`src/rtl/mem_port_arbiter.sv`:
```
// Round-robin arbiter/sequencer sharing one memory port between instruction fetch (0) and LSU (1).
// Optional wait-state watchdog enabled by defining ARB_TIMEOUT_EN.
//
// state | meaning
// ------+-----------------------------------------------
// IDLE  | port free; arbitrate eligible requests
// BUSY0 | access owned by requester 0, awaiting mem_ready
// BUSY1 | access owned by requester 1, awaiting mem_ready
module mem_port_arbiter #(
    parameter int WIDTH   = 16,
    parameter int TIMEOUT = 15
) (
    input  logic             clk,
    input  logic             rst,
    input  logic             req0,
    input  logic             req1,
    input  logic [WIDTH-1:0] addr0,
    input  logic [WIDTH-1:0] addr1,
    input  logic [WIDTH-1:0] wdata0,
    input  logic [WIDTH-1:0] wdata1,
    input  logic             we0,
    input  logic             we1,
    output logic             done0,
    output logic             done1,
    output logic [WIDTH-1:0] rdata0,
    output logic [WIDTH-1:0] rdata1,
    output logic             err,
    output logic             sel,
    output logic             mem_en,
    output logic             mem_we,
    output logic [WIDTH-1:0] mem_addr,
    output logic [WIDTH-1:0] mem_wdata,
    input  logic [WIDTH-1:0] mem_rdata,
    input  logic             mem_ready
);

    typedef enum logic [1:0] {
        IDLE  = 2'd0,
        BUSY0 = 2'd1,
        BUSY1 = 2'd2
    } state_t;

    state_t           state_q, state_d;
    logic             last_q, last_d;
    logic             sel_q, sel_d;
    logic             mem_en_q, mem_en_d;
    logic             mem_we_q, mem_we_d;
    logic [WIDTH-1:0] mem_addr_q, mem_addr_d;
    logic [WIDTH-1:0] mem_wdata_q, mem_wdata_d;
    logic             done0_q, done0_d;
    logic             done1_q, done1_d;
    logic [WIDTH-1:0] rdata0_q, rdata0_d;
    logic [WIDTH-1:0] rdata1_q, rdata1_d;
    logic             err_q, err_d;

    logic elig0;
    logic elig1;
    logic grant_sel;
    logic timeout_hit;

    // A requester whose done is pulsing this cycle is still holding req; do not treat it as new.
    assign elig0     = req0 & ~done0_q;
    assign elig1     = req1 & ~done1_q;
    assign grant_sel = (elig0 & elig1) ? ~last_q : elig1;

`ifdef ARB_TIMEOUT_EN
    localparam int CW = $clog2(TIMEOUT + 1);

    logic [CW-1:0] wcnt_q, wcnt_d;

    assign timeout_hit = (state_q != IDLE) && (wcnt_q == CW'(TIMEOUT));

    always_comb begin
        wcnt_d = wcnt_q;
        if (state_q == IDLE) begin
            wcnt_d = '0;
        end else if (!mem_ready && !timeout_hit) begin
            wcnt_d = wcnt_q + 1'b1;
        end
    end

    always_ff @(posedge clk) begin
        if (rst) begin
            wcnt_q <= '0;
        end else begin
            wcnt_q <= wcnt_d;
        end
    end
`else
    // Watchdog absent: BUSY waits for mem_ready indefinitely.
    assign timeout_hit = (TIMEOUT < 0);
`endif

    always_comb begin
        state_d     = state_q;
        last_d      = last_q;
        sel_d       = sel_q;
        mem_en_d    = mem_en_q;
        mem_we_d    = mem_we_q;
        mem_addr_d  = mem_addr_q;
        mem_wdata_d = mem_wdata_q;
        done0_d     = 1'b0;
        done1_d     = 1'b0;
        err_d       = 1'b0;
        rdata0_d    = rdata0_q;
        rdata1_d    = rdata1_q;

        case (state_q)
            IDLE: begin
                mem_en_d = 1'b0;
                if (elig0 || elig1) begin
                    sel_d       = grant_sel;
                    mem_en_d    = 1'b1;
                    mem_we_d    = grant_sel ? we1 : we0;
                    mem_addr_d  = grant_sel ? addr1 : addr0;
                    mem_wdata_d = grant_sel ? wdata1 : wdata0;
                    state_d     = grant_sel ? BUSY1 : BUSY0;
                end
            end

            BUSY0: begin
                if (mem_ready || timeout_hit) begin
                    state_d  = IDLE;
                    last_d   = 1'b0;
                    mem_en_d = 1'b0;
                    mem_we_d = 1'b0;
                    done0_d  = 1'b1;
                    err_d    = ~mem_ready;
                    if (mem_ready) begin
                        rdata0_d = mem_rdata;
                    end
                end
            end

            BUSY1: begin
                if (mem_ready || timeout_hit) begin
                    state_d  = IDLE;
                    last_d   = 1'b1;
                    mem_en_d = 1'b0;
                    mem_we_d = 1'b0;
                    done1_d  = 1'b1;
                    err_d    = ~mem_ready;
                    if (mem_ready) begin
                        rdata1_d = mem_rdata;
                    end
                end
            end

            default: begin
                state_d  = IDLE;
                mem_en_d = 1'b0;
                mem_we_d = 1'b0;
            end
        endcase
    end

    // Reset mid-transaction simply abandons the access: no done, strobe drops.
    always_ff @(posedge clk) begin
        if (rst) begin
            state_q     <= IDLE;
            last_q      <= 1'b1;
            sel_q       <= 1'b0;
            mem_en_q    <= 1'b0;
            mem_we_q    <= 1'b0;
            mem_addr_q  <= '0;
            mem_wdata_q <= '0;
            done0_q     <= 1'b0;
            done1_q     <= 1'b0;
            rdata0_q    <= '0;
            rdata1_q    <= '0;
            err_q       <= 1'b0;
        end else begin
            state_q     <= state_d;
            last_q      <= last_d;
            sel_q       <= sel_d;
            mem_en_q    <= mem_en_d;
            mem_we_q    <= mem_we_d;
            mem_addr_q  <= mem_addr_d;
            mem_wdata_q <= mem_wdata_d;
            done0_q     <= done0_d;
            done1_q     <= done1_d;
            rdata0_q    <= rdata0_d;
            rdata1_q    <= rdata1_d;
            err_q       <= err_d;
        end
    end

    assign sel       = sel_q;
    assign mem_en    = mem_en_q;
    assign mem_we    = mem_we_q;
    assign mem_addr  = mem_addr_q;
    assign mem_wdata = mem_wdata_q;
    assign done0     = done0_q;
    assign done1     = done1_q;
    assign rdata0    = rdata0_q;
    assign rdata1    = rdata1_q;
    assign err       = err_q;

endmodule

```
`config.mk`:
```
export PLATFORM = asap7
export DESIGN_NAME = mem_port_arbiter
export DESIGN_NICKNAME = d
export VERILOG_FILES = /design/src/rtl/mem_port_arbiter.sv
export SDC_FILE = /design/constraint.sdc
export NUM_CORES = 1
export LEC_CHECK = 0
export ABC_AREA = 1
export ABC_CLOCK_PERIOD_IN_PS = 550
export BUFFER_PORTS_ARGS = -buffer_cell BUFx4_ASAP7_75t_R
export CORE_AREA = 1 1 11.8 10.9
export CORNER = TC
export CTS_CLUSTER_DIAMETER = 30
export DETAILED_ROUTE_END_ITERATION = 10
export DIE_AREA = 0 0 12.8 11.9
export GPL_TIMING_DRIVEN = 1
export PLACE_DENSITY = 0.84
export SETUP_SLACK_MARGIN = 10.0
export SYNTH_ARGS = -nofsm -noshare
export SYNTH_HDL_FRONTEND = slang
export SYNTH_SLANG_ARGS = --single-unit
```
`constraint.sdc`:
```
# times in ps, capacitances in fF
create_clock -name clk -period 550 [get_ports clk]
set_input_delay 55 -clock clk [delete_from_list [all_inputs] [get_ports clk]]
set_output_delay 55 -clock clk [all_outputs]
set_load 2 [all_outputs]
```
Word-level counts from Yosys, hierarchy flattened:

Index checks and enable logic that the tools add are counted.

* equality and inequality tests: 6
* muxes and demuxes: 16
* bitwise gates (word level): 10
* reductions and logical operators: 12

Operators by type and width (number)
* 16-bit two-way mux: 2
* 2-bit AND reduction: 4
* 1-bit two-way mux: 7
* 1-bit NOT: 7
* 2-bit two-way mux: 3
* 2-bit != test (second input constant): 3
* 1-bit one-hot mux with 2 select lines: 3
* 2-bit OR reduction: 3
* 2-bit one-hot mux with 2 select lines: 1
* 1-bit AND: 3
* 3-bit AND reduction: 1
* 3-bit OR reduction: 1
* 2-bit by 1-bit equality test with 1-bit output (second input constant): 1
* 2-bit equality test (second input constant): 1
* 2-bit zero test: 1
* 2-bit by 1-bit != test with 1-bit output (second input constant): 1
* 2-bit nonzero test: 1
* 1-bit logical OR: 1

* register bits: 73
* input port bits: 87
* output and inout bits: 70
* logic and storage cells: 56

Longest topological paths before layout:

Gate-level depths: netlist of the first run.

* depth in word-level cells: 7
* gate-level depth with buffers: 8
* depth with buffers taken out: 6

Worst setup path before layout of the first run:

OpenSTA, ideal clock, no wires.

* path kind: register to register
* from: register state_q[1]
* to: register mem_addr_q[0], in the netlist mem_addr[0]
* library setup time: 21.5 ps
* data arrival time: 198.4 ps
* data required time: 528.5 ps
* slack: 330.1 ps
* cell stages (with the launch flop): 9
* path buffers: 2
* clock period less this slack: 219.9 ps
* path through: DFFHQNx1 > AND2x4 > INVx4 > AOI21x1 > BUFx12f > INVx8 > BUFx12f > NAND2x2 > AOI21x1

* cells in the longest elaborated chain, start to end: 2

RTL lines
* start, declared: line 43 `state_t state_q, state_d;`
* start signal, assigned: line 173 `state_q <= state_d;`
* 2-bit zero test: line 108 `case (state_q)`
* 2-bit AND reduction (no line)
* end signal, assigned: line 178 `mem_addr_q <= mem_addr_d;`
* end, declared: line 48 `logic [WIDTH-1:0] mem_addr_q, mem_addr_d;`

Every way passes these cells.
A chain may end at the register's enable or synchronous reset.

Worst setup path in the final report of the first run:

* from: register done0_q, in the netlist done0
* to: register mem_wdata_q[13], in the netlist mem_wdata[13]

* cells in the longest elaborated chain, start to end: 5
* elaborated cells between the ends (all ways): 7
* classes of those cells: mux (2); bitwise (3); reduce/logical (2)

RTL lines
* start, declared: line 50 `logic done0_q, done0_d;`
* start signal, assigned: line 180 `done0_q <= done0_d;`
* 1-bit NOT (*): line 62 `assign elig0 = req0 & ~done0_q;`
* 1-bit AND (*): line 62
* 1-bit AND: line 64 `assign grant_sel = (elig0 & elig1) ? ~last_q : elig1;`
* 1-bit two-way mux: line 64
* 16-bit two-way mux: line 116 `mem_wdata_d = grant_sel ? wdata1 : wdata0;`
* end signal, assigned: line 179 `mem_wdata_q <= mem_wdata_d;`
* end, declared: line 49 `logic [WIDTH-1:0] mem_wdata_q, mem_wdata_d;`

Mark *: on every way between the ends. The rest lies on a longest branch, timed or not.

==> metrics.md, run 1 <==
| Metric | Value |
|---|---|
| Outcome | finished, final reports clean |
| Post-CTS resize count | 0 |
| Crit Path Max Fanout | 43 |
| Maximum vdd drop | 2320 uV |
| Minimum clock period | 345 ps |
| Post-route ant nets | 0 |
| Via count | 4035 |
| Routability cong. | 0.552 |
| Synth Net Count | 534 |
| Setup crit start | done0 |
| PnR Total Power | 0.412 mW |
| WP buf/inv | 1 |
| Setup slack, reg-to-reg | 205 ps |
| Kind of cell adding the most delay to the critical path | compound AO/OA/AOI/OAI gates |
| Gr usage total | 9.54% |
| Placed Cells | 652 |
| First-pass GRT wire length | 1.86 mm |
| IO Pins | 157 |
| Routed wl M4 | 126 um |
| Most frequent cell after synthesis | INVx1 |
| Synth area leader | DFFHQNx1 |
| Hold_buf cts | 0 |
| Area grow syn2layout | 30.7% |
| M3 routed WL | 513 um |
| Unrepaired setup endpoints after global routing | no |
| Initial drt markers | 51 |
| Max Root-Sink Buffers | 2 |
| Worst slew pin tran | 226 ps |
| DR vias/cell | 6.04 |
| CTS tree | built |
| M2 Wirelength | 417 um |
| Most common cell on crit path | OAI21x1 |
| Crit-path cells | NAND2x2 > OAI21x1 > BUFx10 > AND2x2 > OAI21x1 > AOI21x1 |
| Number of global-route vias before repair | 4059 |
| WS Path Type | reg -> reg |
| Max-slew headroom | 29.3% |
| FMAX | 2900 MHz |
| Gate Count Post-Synth | 447 |
| Slowest CP cell | OAI21x1 |
| Final-stage net count | 678 |
| Yosys reg bits | 73 |
| Setup Skew | 4.15 ps |
| Critical path depth | 6 |
| Setup_tns | 0 ps |
| Inserted Clock Buffers | 9 |
| Final period utilization | 62.7% |
| HPWL Detailed | 889 um |
| R2R cell count | 6 |
| LEAKAGE | 70.1 nW |
| Width of the die | 12.8 um |
| Root buffer cell | BUFx4 |
| Core footprint | 104 sq um |
| Synth Area per Inst | 0.125 sq um |
| Die H | 11.9 um |
| Main synth FF type | DFFHQNx1 |
| Detailed Routing Iterations Pass 1 | 3 |
| CTS clk-pin slew, worst paths | 25 ps |
| Number of buffers added on ports | 156 |
| Max incr delay on CP | 100 ps |
| Pwr Density | 5650 mW/mm^2 |
| Startpoint types | flip-flop |
| Seq/Total Area, Yosys | 38.2% |
| Row count | 36 |
| DR WL/cell | 1.71 um |
| Worst-Skew Late Latency | 64 ps |
| Critical Path AT | 393 ps |
| Finish-stage setup viols | 0 |
| Distinct cell type count after synthesis | 27 |
| Post-synthesis instance area | 55.8 sq um |
| Pin count of the biggest net entering global routing | 44 |
| Reg2reg start | done0 |
| Layout Cells excl Fill | 668 |
| Max Cap Viol | 0 |
| Clock sinks | 73 |
| Hold Path Class | in -> reg |
| R2R Path End | mem_wdata[13] |
| Post-synth top cells | INVx1 (107), DFFHQNx1 (73), NOR2x1 (37) |
| Yosys warns | 1 |
| Starting Density | 53.4% |
| Final Max Slew Viols | 0 |
| Worst setup endpoint | mem_wdata[13] |
| H-tree depth | 3 |
| Antenna diodes | 0 |
| Crit. End Element | flip-flop |
| Die area | 152 sq um |
| Share of cells above drive strength 1 | 48.3% |
| Post-CTS Setup Repair Bufs | 0 |
| Final Hold Violating Endpoints | 0 |
| Wirelength, routed | 1.14 mm |
| Fraction of registers with async set/reset | 0% |
| Yosys top cell area share | 38.2% |
| Drt drc | 0 |
| GR Overflow Total | 0 |
| Synth area leaders | DFFHQNx1 (38%), INVx1 (8.4%), NAND2x2 (7.8%) |
| CP required | 598 ps |
worst register-to-register path, stage delays in order, from the launching register on:
cell and delay [ps]:
DFFHQNx1 68, NAND2x2 18, OAI21x1 101, BUFx10 81, AND2x2 37, OAI21x1 10
AOI21x1 16
cell type report:
type / count / area (sq um)
Clock buffer: 10 / 1.04
Clock inverter: 6 / 0.816
Fill cell: 553 / 31.6
Inverter: 110 / 4.97
Multi-Input combinational cell: 238 / 26.4
Sequential cell: 73 / 21.3
Tap cell: 72 / 2.10
Tie cell: 1 / 0.0437
Timing Repair Buffer: 158 / 16.2
sequential cells by signal, indices dropped and copies added, names as in the netlist:
register / cells
mem_addr: 16
last_q: 1
state_q: 2
mem_we: 1
mem_wdata: 16
done1: 1
sel: 1
rdata1: 16
done0: 1
mem_en: 1
err: 1
rdata0: 16
routing by layer:
metal  global-route usage (%)  vias up
M1                          -     1640
M2                       20.0     2041
M3                       18.6      251
M4                       4.18      101
M5                       3.97        2
M6                          0        0
M7                          0        -
where the power goes:
group | switching (mW) | leakage (nW) | internal (mW)
clock | 0.0631 | 1.97 | 0.0396
combinational | 0.0693 | 51.9 | 0.0605
sequential | 0.00434 | 16.3 | 0.175
total | 0.137 | 70.1 | 0.275
placed cells by master, fill, tap and decap left out, types with 9 or more instances in the layout:
master	synthesis	final
OA21x2	34	34
OAI21x1	35	35
AOI21x1	35	35
AO22x2	9	9
AND2x2	35	35
BUFx4	0	165
NAND2x2	30	30
DFFHQNx1	73	73
INVx1	107	107
NOR2x1	37	37
logic make-up (layout without fill, tap and decap cells):
logic type	count (synthesis)	count (layout)	share of synthesized area [%]
buffers and inverters	135	284	14.4
AOI/OAI and AO/OA	122	122	25.3
and+or+nand+nor	116	116	22.0
DFF	73	73	38.2
other	1	1	0.0784
how the worst min path moves through the flow:
stage              start     end  depth (start not counted)
2_1_floorplan     last_q  last_q                          1
3_3_place_gp      last_q  last_q                          1
3_5_place_dp      last_q  last_q                          1
4_1_cts        mem_ready   done0                          2
5_1_grt        mem_ready   done0                          2
6_report       mem_ready   done0                          2
metrics by stage:
step                util [%]  hold WS, ps  instance area (sq um)  worst slack (ps)
floorplan                  -         53.5                   55.8               330
global placement        68.0         56.0                   71.0               208
detailed placement      68.0         56.1                   71.0               201
CTS                     69.8         13.7                   72.9               210
global route            69.8         12.5                   72.9               186
finish                  69.8         15.9                   72.9               205
(Power assumes the default switching activity.)
==> inputs of run 2 (changes only) <==
--- a/config.mk
+++ b/config.mk
@@ -6,15 +6,15 @@
 export NUM_CORES = 1
 export LEC_CHECK = 0
 export ABC_AREA = 1
-export ABC_CLOCK_PERIOD_IN_PS = 550
+export ABC_CLOCK_PERIOD_IN_PS = 310
 export BUFFER_PORTS_ARGS = -buffer_cell BUFx4_ASAP7_75t_R
-export CORE_AREA = 1 1 11.8 10.9
+export CORE_AREA = 1 1 12.8 11.8
 export CORNER = TC
 export CTS_CLUSTER_DIAMETER = 30
 export DETAILED_ROUTE_END_ITERATION = 10
-export DIE_AREA = 0 0 12.8 11.9
+export DIE_AREA = 0 0 13.8 12.8
 export GPL_TIMING_DRIVEN = 1
-export PLACE_DENSITY = 0.84
+export PLACE_DENSITY = 0.75
 export SETUP_SLACK_MARGIN = 10.0
 export SYNTH_ARGS = -nofsm -noshare
 export SYNTH_HDL_FRONTEND = slang
==> constraint.sdc (replaced) <==
# times in ps, capacitances in fF
create_clock -name clk -period 310 [get_ports clk]
set_input_delay 31 -clock clk [delete_from_list [all_inputs] [get_ports clk]]
set_output_delay 31 -clock clk [all_outputs]
set_load 2 [all_outputs]
==> run 2 against run 1 <==
  * Design area grew 2.5%
  * Critical endpoint is now state_q[0]
  * Largest cell class unchanged
  * Largest power group unchanged
  * Clock power grew 95%
  * Core utilization shrank 9.5 points
  * First-iteration DRC count shrank 33%
  * Flip-flop and latch count is the same
==> metrics.md, run 2 (same netlist as run 1, synthesis figures left out) <==
| Metric | Value |
|---|---|
| Post-CTS resize count | 0 (unchanged) |
| Row count | 39 (+8.3%) |
| Commonest non-fill, non-tap cell in the layout | BUFx4 |
| Initial drt markers | 34 (-33%) |
| LEAKAGE | 72.2 nW (+3.0%) |
| WS Path Type | reg -> reg |
| Worst-Skew Late Latency | 64 ps (about the same) |
| Outcome | finished, final reports clean |
| Area grow syn2layout | 34.0% |
| Max incr delay on CP | 71 ps (-29 ps) |
| Setup slack, reg-to-reg | 47 ps (-158 ps) |
| Wirelength, routed | 1.13 mm (-0.96%) |
| CTS tree | built |
| Number of buffers added on ports | 156 (unchanged) |
| Antenna diodes | 0 (unchanged) |
| Pin count of the biggest net entering global routing | 37 (-16%) |
| Most frequent cells in the layout | BUFx4 (165), INVx1 (107), DFFHQNx1 (73), NOR2x1 (37) |
| Clock sinks | 73 (unchanged) |
| Worst slew pin tran | 151 ps (-75.3 ps) |
| WP buf/inv | 2 (+1) |
| R2R Path End | state_q[0] |
| Final Hold Violating Endpoints | 0 (unchanged) |
| DR vias/cell | 5.76 (-4.6%) |
| DR WL/cell | 1.63 um (-4.8%) |
| Setup Skew | 4.82 ps (+0.672 ps) |
| Die area | 177 sq um (+16%) |
| Worst hold start | mem_ready |
| Final-stage net count | 700 (+3.2%) |
| GR Overflow Total | 0 (unchanged) |
| Final period utilization | 84.9% (+22 points) |
| Kind of cell adding the most delay to the critical path | flip-flops |
| FMAX | 3800 MHz (+31%) |
| Max-slew headroom | 52.8% (+24 points) |
| Die H | 12.8 um (+7.6%) |
| Maximum vdd drop | 2940 uV (+26%) |
| R2R cell count | 6 (unchanged) |
| Max Root-Sink Buffers | 2 (unchanged) |
| IO Pins | 157 (unchanged) |
| Minimum clock period | 263 ps (-81.7 ps) |
| Startpoint types | flip-flop |
| Crit. End Element | flip-flop |
| Layout Cells excl Fill | 695 (+4.0%) |
| Detailed Routing Iterations Pass 1 | 2 (-1) |
| Multi-input logic area | 26.4 sq um (unchanged) |
| Width of the die | 13.8 um (+7.8%) |
| Unrepaired setup endpoints after global routing | no |
| Number of global-route vias before repair | 4084 (+0.62%) |
| H-tree depth | 3 (unchanged) |
| Register Area | 21.3 sq um (unchanged) |
| Critical Path AT | 316 ps (-77 ps) |
| Finish-stage setup viols | 0 (unchanged) |
| Share of cells above drive strength 1 | 50.1% (+1.8 points) |
| Crit-path cells | AND2x4 > INVx4 > AOI21x1 > BUFx10 > AND2x2 > OA21x2 |
| Hold_ws | 9.76 ps (-6.12 ps) |
| Reg2reg start | state_q[1] |
| FILL cells | 654 (+18%) |
| Final Max Slew Viols | 0 (unchanged) |
| Hold Path Class | in -> reg |
| Via count | 4004 (-0.77%) |
| Post-route ant nets | 0 (unchanged) |
| CP required | 363 ps (-236 ps) |
| Inserted Clock Buffers | 9 (unchanged) |
| Root buffer cell | BUFx4 |
| First-pass GRT wire length | 1.82 mm (-1.9%) |
| HPWL Detailed | 870 um (-2.2%) |
| Slowest CP cell | DFFHQNx1 |
| Pwr Density | 10100 mW/mm^2 (+78%) |
| Routability cong. | 0.571 (+3.4%) |
| Core footprint | 124 sq um (+19%) |
| Hold depth | 3 (+1) |
| CTS clk-pin slew, worst paths | 23 ps (-2 ps) |
| Post-CTS Setup Repair Bufs | 0 (unchanged) |
| Crit Path Max Fanout | 35 (-19%) |
| Starting Density | 45.0% (-8.4 points) |
| Setup_tns | 0 ps (unchanged) |
| Hold EP | done0 |
| Max Cap Viol | 0 (unchanged) |
| Drt drc | 0 (unchanged) |
| Gr usage total | 8.04% (-1.5 points) |
| Placed Cells | 662 (+1.5%) |
| Final core occ | 60.3% (-9.5 points) |
## run 2: cell count changes in the layout (fill, tap and decap cells not counted), sizes merged
| cell | change |
|---|---|
| BUF | +25 |
| INV | -3 |
| CKINVDC | -1 |
## run 2: power breakdown
part	switching, mW	internal, mW
Sequential	0.00749	0.311
Clock	0.0988	0.102
Combinational	0.124	0.110
## run 2: per-layer routing
| layer | part of all wire (%) | global-route usage [%] | wire length [um] |
|---|---|---|---|
| M3 | 44 | 14.8 | 498 |
| M2 | 38 | 17.1 | 432 |
| M7 | 0 | 0 | 0 |
| M5 | 6.6 | 3.51 | 75 |
| M6 | 0 | 0 | 0 |
| M4 | 11 | 4.36 | 125 |
## run 2: area by class of cell
class / count / area share, %
well taps: 78 / 3.04
clock buffers: 13 / 2.20
flip-flops and latches: 73 / 28.5
repair buffers: 180 / 23.9
multi-input cells: 238 / 35.4
inverters: 110 / 6.65
tie cells: 1 / 0.0585
clock inverters: 2 / 0.273
## run 2: how the worst max path moves through the flow
stage	start	end	depth (start not counted)
2_1_floorplan	state_q[1]	mem_addr[0]	8
3_3_place_gp	state_q[1]	state_q[0]	6
3_5_place_dp	state_q[1]	state_q[0]	6
4_1_cts	state_q[1]	state_q[0]	6
5_1_grt	state_q[1]	state_q[0]	6
6_report	state_q[1]	state_q[0]	6
## run 2: what timing repair did
action / CTS / global route
hold endpoints to repair: 34 / 0
hold buffers: 18 / 0
setup endpoints to repair: 0 / 0
## run 2: worst register-to-register path, delay by kind of cell, from the launching register on
kind,cells,stage delay (ps)
compound gates,2,54
simple gates,2,68
flops,1,71
buf+inv,2,59
## run 2: per-stage QoR
stage	cell area (sq um)	worst slack (ps)	power (mW)
3_3_place_gp	71.6	52.1	0.561
6_report	74.7	46.9	0.754
2_1_floorplan	55.8	90.1	0.502
4_1_cts	74.7	49.7	0.760
5_1_grt	74.7	39.2	0.778
3_5_place_dp	71.6	50.2	0.563
==> inputs of run 3 (changes only) <==
--- a/config.mk
+++ b/config.mk
@@ -6,15 +6,15 @@
 export NUM_CORES = 1
 export LEC_CHECK = 0
 export ABC_AREA = 1
-export ABC_CLOCK_PERIOD_IN_PS = 310
+export ABC_CLOCK_PERIOD_IN_PS = 250
 export BUFFER_PORTS_ARGS = -buffer_cell BUFx4_ASAP7_75t_R
-export CORE_AREA = 1 1 12.8 11.8
+export CORE_AREA = 1 1 12.2 11.3
 export CORNER = TC
 export CTS_CLUSTER_DIAMETER = 30
 export DETAILED_ROUTE_END_ITERATION = 10
-export DIE_AREA = 0 0 13.8 12.8
+export DIE_AREA = 0 0 13.2 12.3
 export GPL_TIMING_DRIVEN = 1
-export PLACE_DENSITY = 0.75
+export PLACE_DENSITY = 0.79
 export SETUP_SLACK_MARGIN = 10.0
 export SYNTH_ARGS = -nofsm -noshare
 export SYNTH_HDL_FRONTEND = slang
==> constraint.sdc (replaced) <==
# times in ps, capacitances in fF
create_clock -name clk -period 250 [get_ports clk]
set_input_delay 25 -clock clk [delete_from_list [all_inputs] [get_ports clk]]
set_output_delay 25 -clock clk [all_outputs]
set_load 2 [all_outputs]
==> run 3 against run 2 <==
  * Sequential share of layout area fell by 0.21 points
  * Setup slack got worse by 31 ps
  * Critical path depth unchanged
  * Fmax rose by 12%
  * Global-route usage is 1.2 points higher
  * Sequential power increased by 24%
  * Critical path type unchanged
  * Critical endpoint is now mem_wdata[11]
==> metrics.md, run 3 (same netlist as run 1, synthesis figures left out) <==
| Metric | Value |
|---|---|
| DR vias/cell | 5.92 (+2.8%) |
| Commonest non-fill, non-tap cell in the layout | BUFx4 |
| Setup_tns | 0 ps (unchanged) |
| Setup slack, reg-to-reg | 16 ps (-31 ps) |
| Hold_ws | 5.20 ps (-4.55 ps) |
| Final Max Slew Viols | 0 (unchanged) |
| FMAX | 4270 MHz (+12%) |
| Max-slew headroom | 52.7% (-0.077 points) |
| Gr usage total | 9.26% (+1.2 points) |
| DR WL/cell | 1.70 um (+4.5%) |
| Inserted Clock Buffers | 9 (unchanged) |
| Via count | 4122 (+2.9%) |
| Setup Skew | 3.41 ps (-1.41 ps) |
| GR Overflow Total | 0 (unchanged) |
| Die area | 162 sq um (-8.1%) |
| Final period utilization | 93.7% (+8.8 points) |
| WS Path Type | reg -> reg |
| Crit Path Max Fanout | 42 (+20%) |
| HPWL Detailed | 896 um (+3.0%) |
| Outcome | finished, final reports clean |
| Starting Density | 50.2% (+5.2 points) |
| Number of buffers added on ports | 156 (unchanged) |
| Slowest CP cell | DFFHQNx1 |
| Pin count of the biggest net entering global routing | 43 (+16%) |
| Final Hold Violating Endpoints | 0 (unchanged) |
| Reg2reg start | done0 |
| Minimum clock period | 234 ps (-28.9 ps) |
| Width of the die | 13.2 um (-4.3%) |
| First-pass GRT wire length | 1.92 mm (+5.0%) |
| LEAKAGE | 73.3 nW (+1.6%) |
| Final core occ | 67.7% (+7.5 points) |
| Max Root-Sink Buffers | 2 (unchanged) |
| Hold EP | rdata1[11] |
| Worst slew pin tran | 151 ps (+0.246 ps) |
| Maximum vdd drop | 6250 uV (+110%) |
| R2R Path End | mem_wdata[11] |
| Row count | 37 (-5.1%) |
| Kind of cell adding the most delay to the critical path | flip-flops |
| Share of cells above drive strength 1 | 50.5% (+0.40 points) |
| Unrepaired setup endpoints after global routing | yes |
| Post-route ant nets | 0 (unchanged) |
| Clock sinks | 73 (unchanged) |
| Root buffer cell | BUFx4 |
| R2R cell count | 6 (unchanged) |
| IO Pins | 157 (unchanged) |
| Most common cell on crit path | OAI21x1 |
| FILL cells | 561 (-14%) |
| Core footprint | 111 sq um (-10%) |
| Max Cap Viol | 0 (unchanged) |
| Number of global-route vias before repair | 4042 (-1.0%) |
| Die H | 12.3 um (-3.9%) |
| CP required | 299 ps (-63 ps) |
| Most frequent cells in the layout | BUFx4 (165), INVx1 (107), DFFHQNx1 (73), NOR2x1 (37) |
| Worst-Skew Late Latency | 64 ps (about the same) |
| Detailed Routing Iterations Pass 1 | 2 (unchanged) |
| WP buf/inv | 1 (-1) |
| Antenna diodes | 0 (unchanged) |
| Drt drc | 0 (unchanged) |
| Final-stage net count | 706 (+0.86%) |
| Crit-path cells | NAND2x2 > OAI21x1 > BUFx10 > AND2x2 > OAI21x1 > AOI21x1 |
| Hold Path Class | in -> reg |
| CTS tree | built |
| Routability cong. | 0.538 (-5.7%) |
| Finish-stage setup viols | 0 (unchanged) |
| Wirelength, routed | 1.18 mm (+4.7%) |
| Area grow syn2layout | 34.9% |
| Critical Path AT | 284 ps (-32 ps) |
| Startpoint types | flip-flop |
| Pwr Density | 12400 mW/mm^2 (+23%) |
| Initial drt markers | 54 (+59%) |
| Worst hold start | mem_rdata[11] |
| Crit. End Element | flip-flop |
| CTS clk-pin slew, worst paths | 24 ps (about the same) |
| Hold depth | 3 (unchanged) |
| H-tree depth | 3 (unchanged) |
| Max incr delay on CP | 65 ps (-6 ps) |
run 3: repair_timing:
| item | 4_1_cts | 5_1_grt |
|---|---|---|
| resized for setup | 2 | 5 |
| hold buffers | 19 | 0 |
| hold endpoints to repair | 35 | 0 |
| setup buffers | 2 | 0 |
| setup endpoints to repair | 48 | 28 |
| gates cloned | 1 | 0 |
run 3: report_power, final:
group          internal (mW)  leakage, nW  switching, mW
combinational          0.143         54.9          0.158
clock                  0.112         2.15          0.127
sequential             0.385         16.3        0.00881
run 3: cell type report:
class	instances	area [sq um]	share of cell area [%]
clock buffer	10	1.36	1.80
clock inverter	4	0.321	0.426
inverter	110	5.00	6.64
multi-input combinational	238	26.4	35.1
sequential	73	21.3	28.3
tap	74	2.16	2.87
tie	1	0.0437	0.0581
timing repair buffer	185	18.6	24.7
timing repair inverter	1	0.102	0.136
run 3: worst max-delay path by stage:
stage | from | end | depth (start not counted)
floorplan | state_q[1] | mem_addr[0] | 8
global placement | state_q[1] | mem_wdata[0] | 6
detailed placement | state_q[1] | mem_wdata[2] | 6
CTS | state_q[0] | rdata0[8] | 6
global route | done0 | mem_wdata[11] | 6
finish | done0 | mem_wdata[11] | 6
run 3: stage by stage:
step / area (sq um) / cells / total power, mW / setup slack, ps
6_report: 75.3 / 696 / 0.933 / 15.7
5_1_grt: 75.3 / 696 / 0.961 / 9.56
4_1_cts: 75.1 / 696 / 0.935 / 18.1
3_5_place_dp: 71.7 / 660 / 0.699 / -5.73
3_3_place_gp: 71.7 / 660 / 0.697 / 1.27
2_1_floorplan: 55.8 / 447 / 0.623 / 30.1
run 3: worst min-delay path: stages:
cell and delay, ps:
BUFx2 15, BUFx4 24, AO22x2 21
run 3: layer usage:
metal / wire length, um / track usage, % / share of wire, %
M2: 457 / 20.6 / 39
M3: 514 / 16.7 / 43
M4: 115 / 3.93 / 9.7
M5: 96 / 4.59 / 8.1
M6: 0 / 0 / 0
M7: 0 / 0 / 0
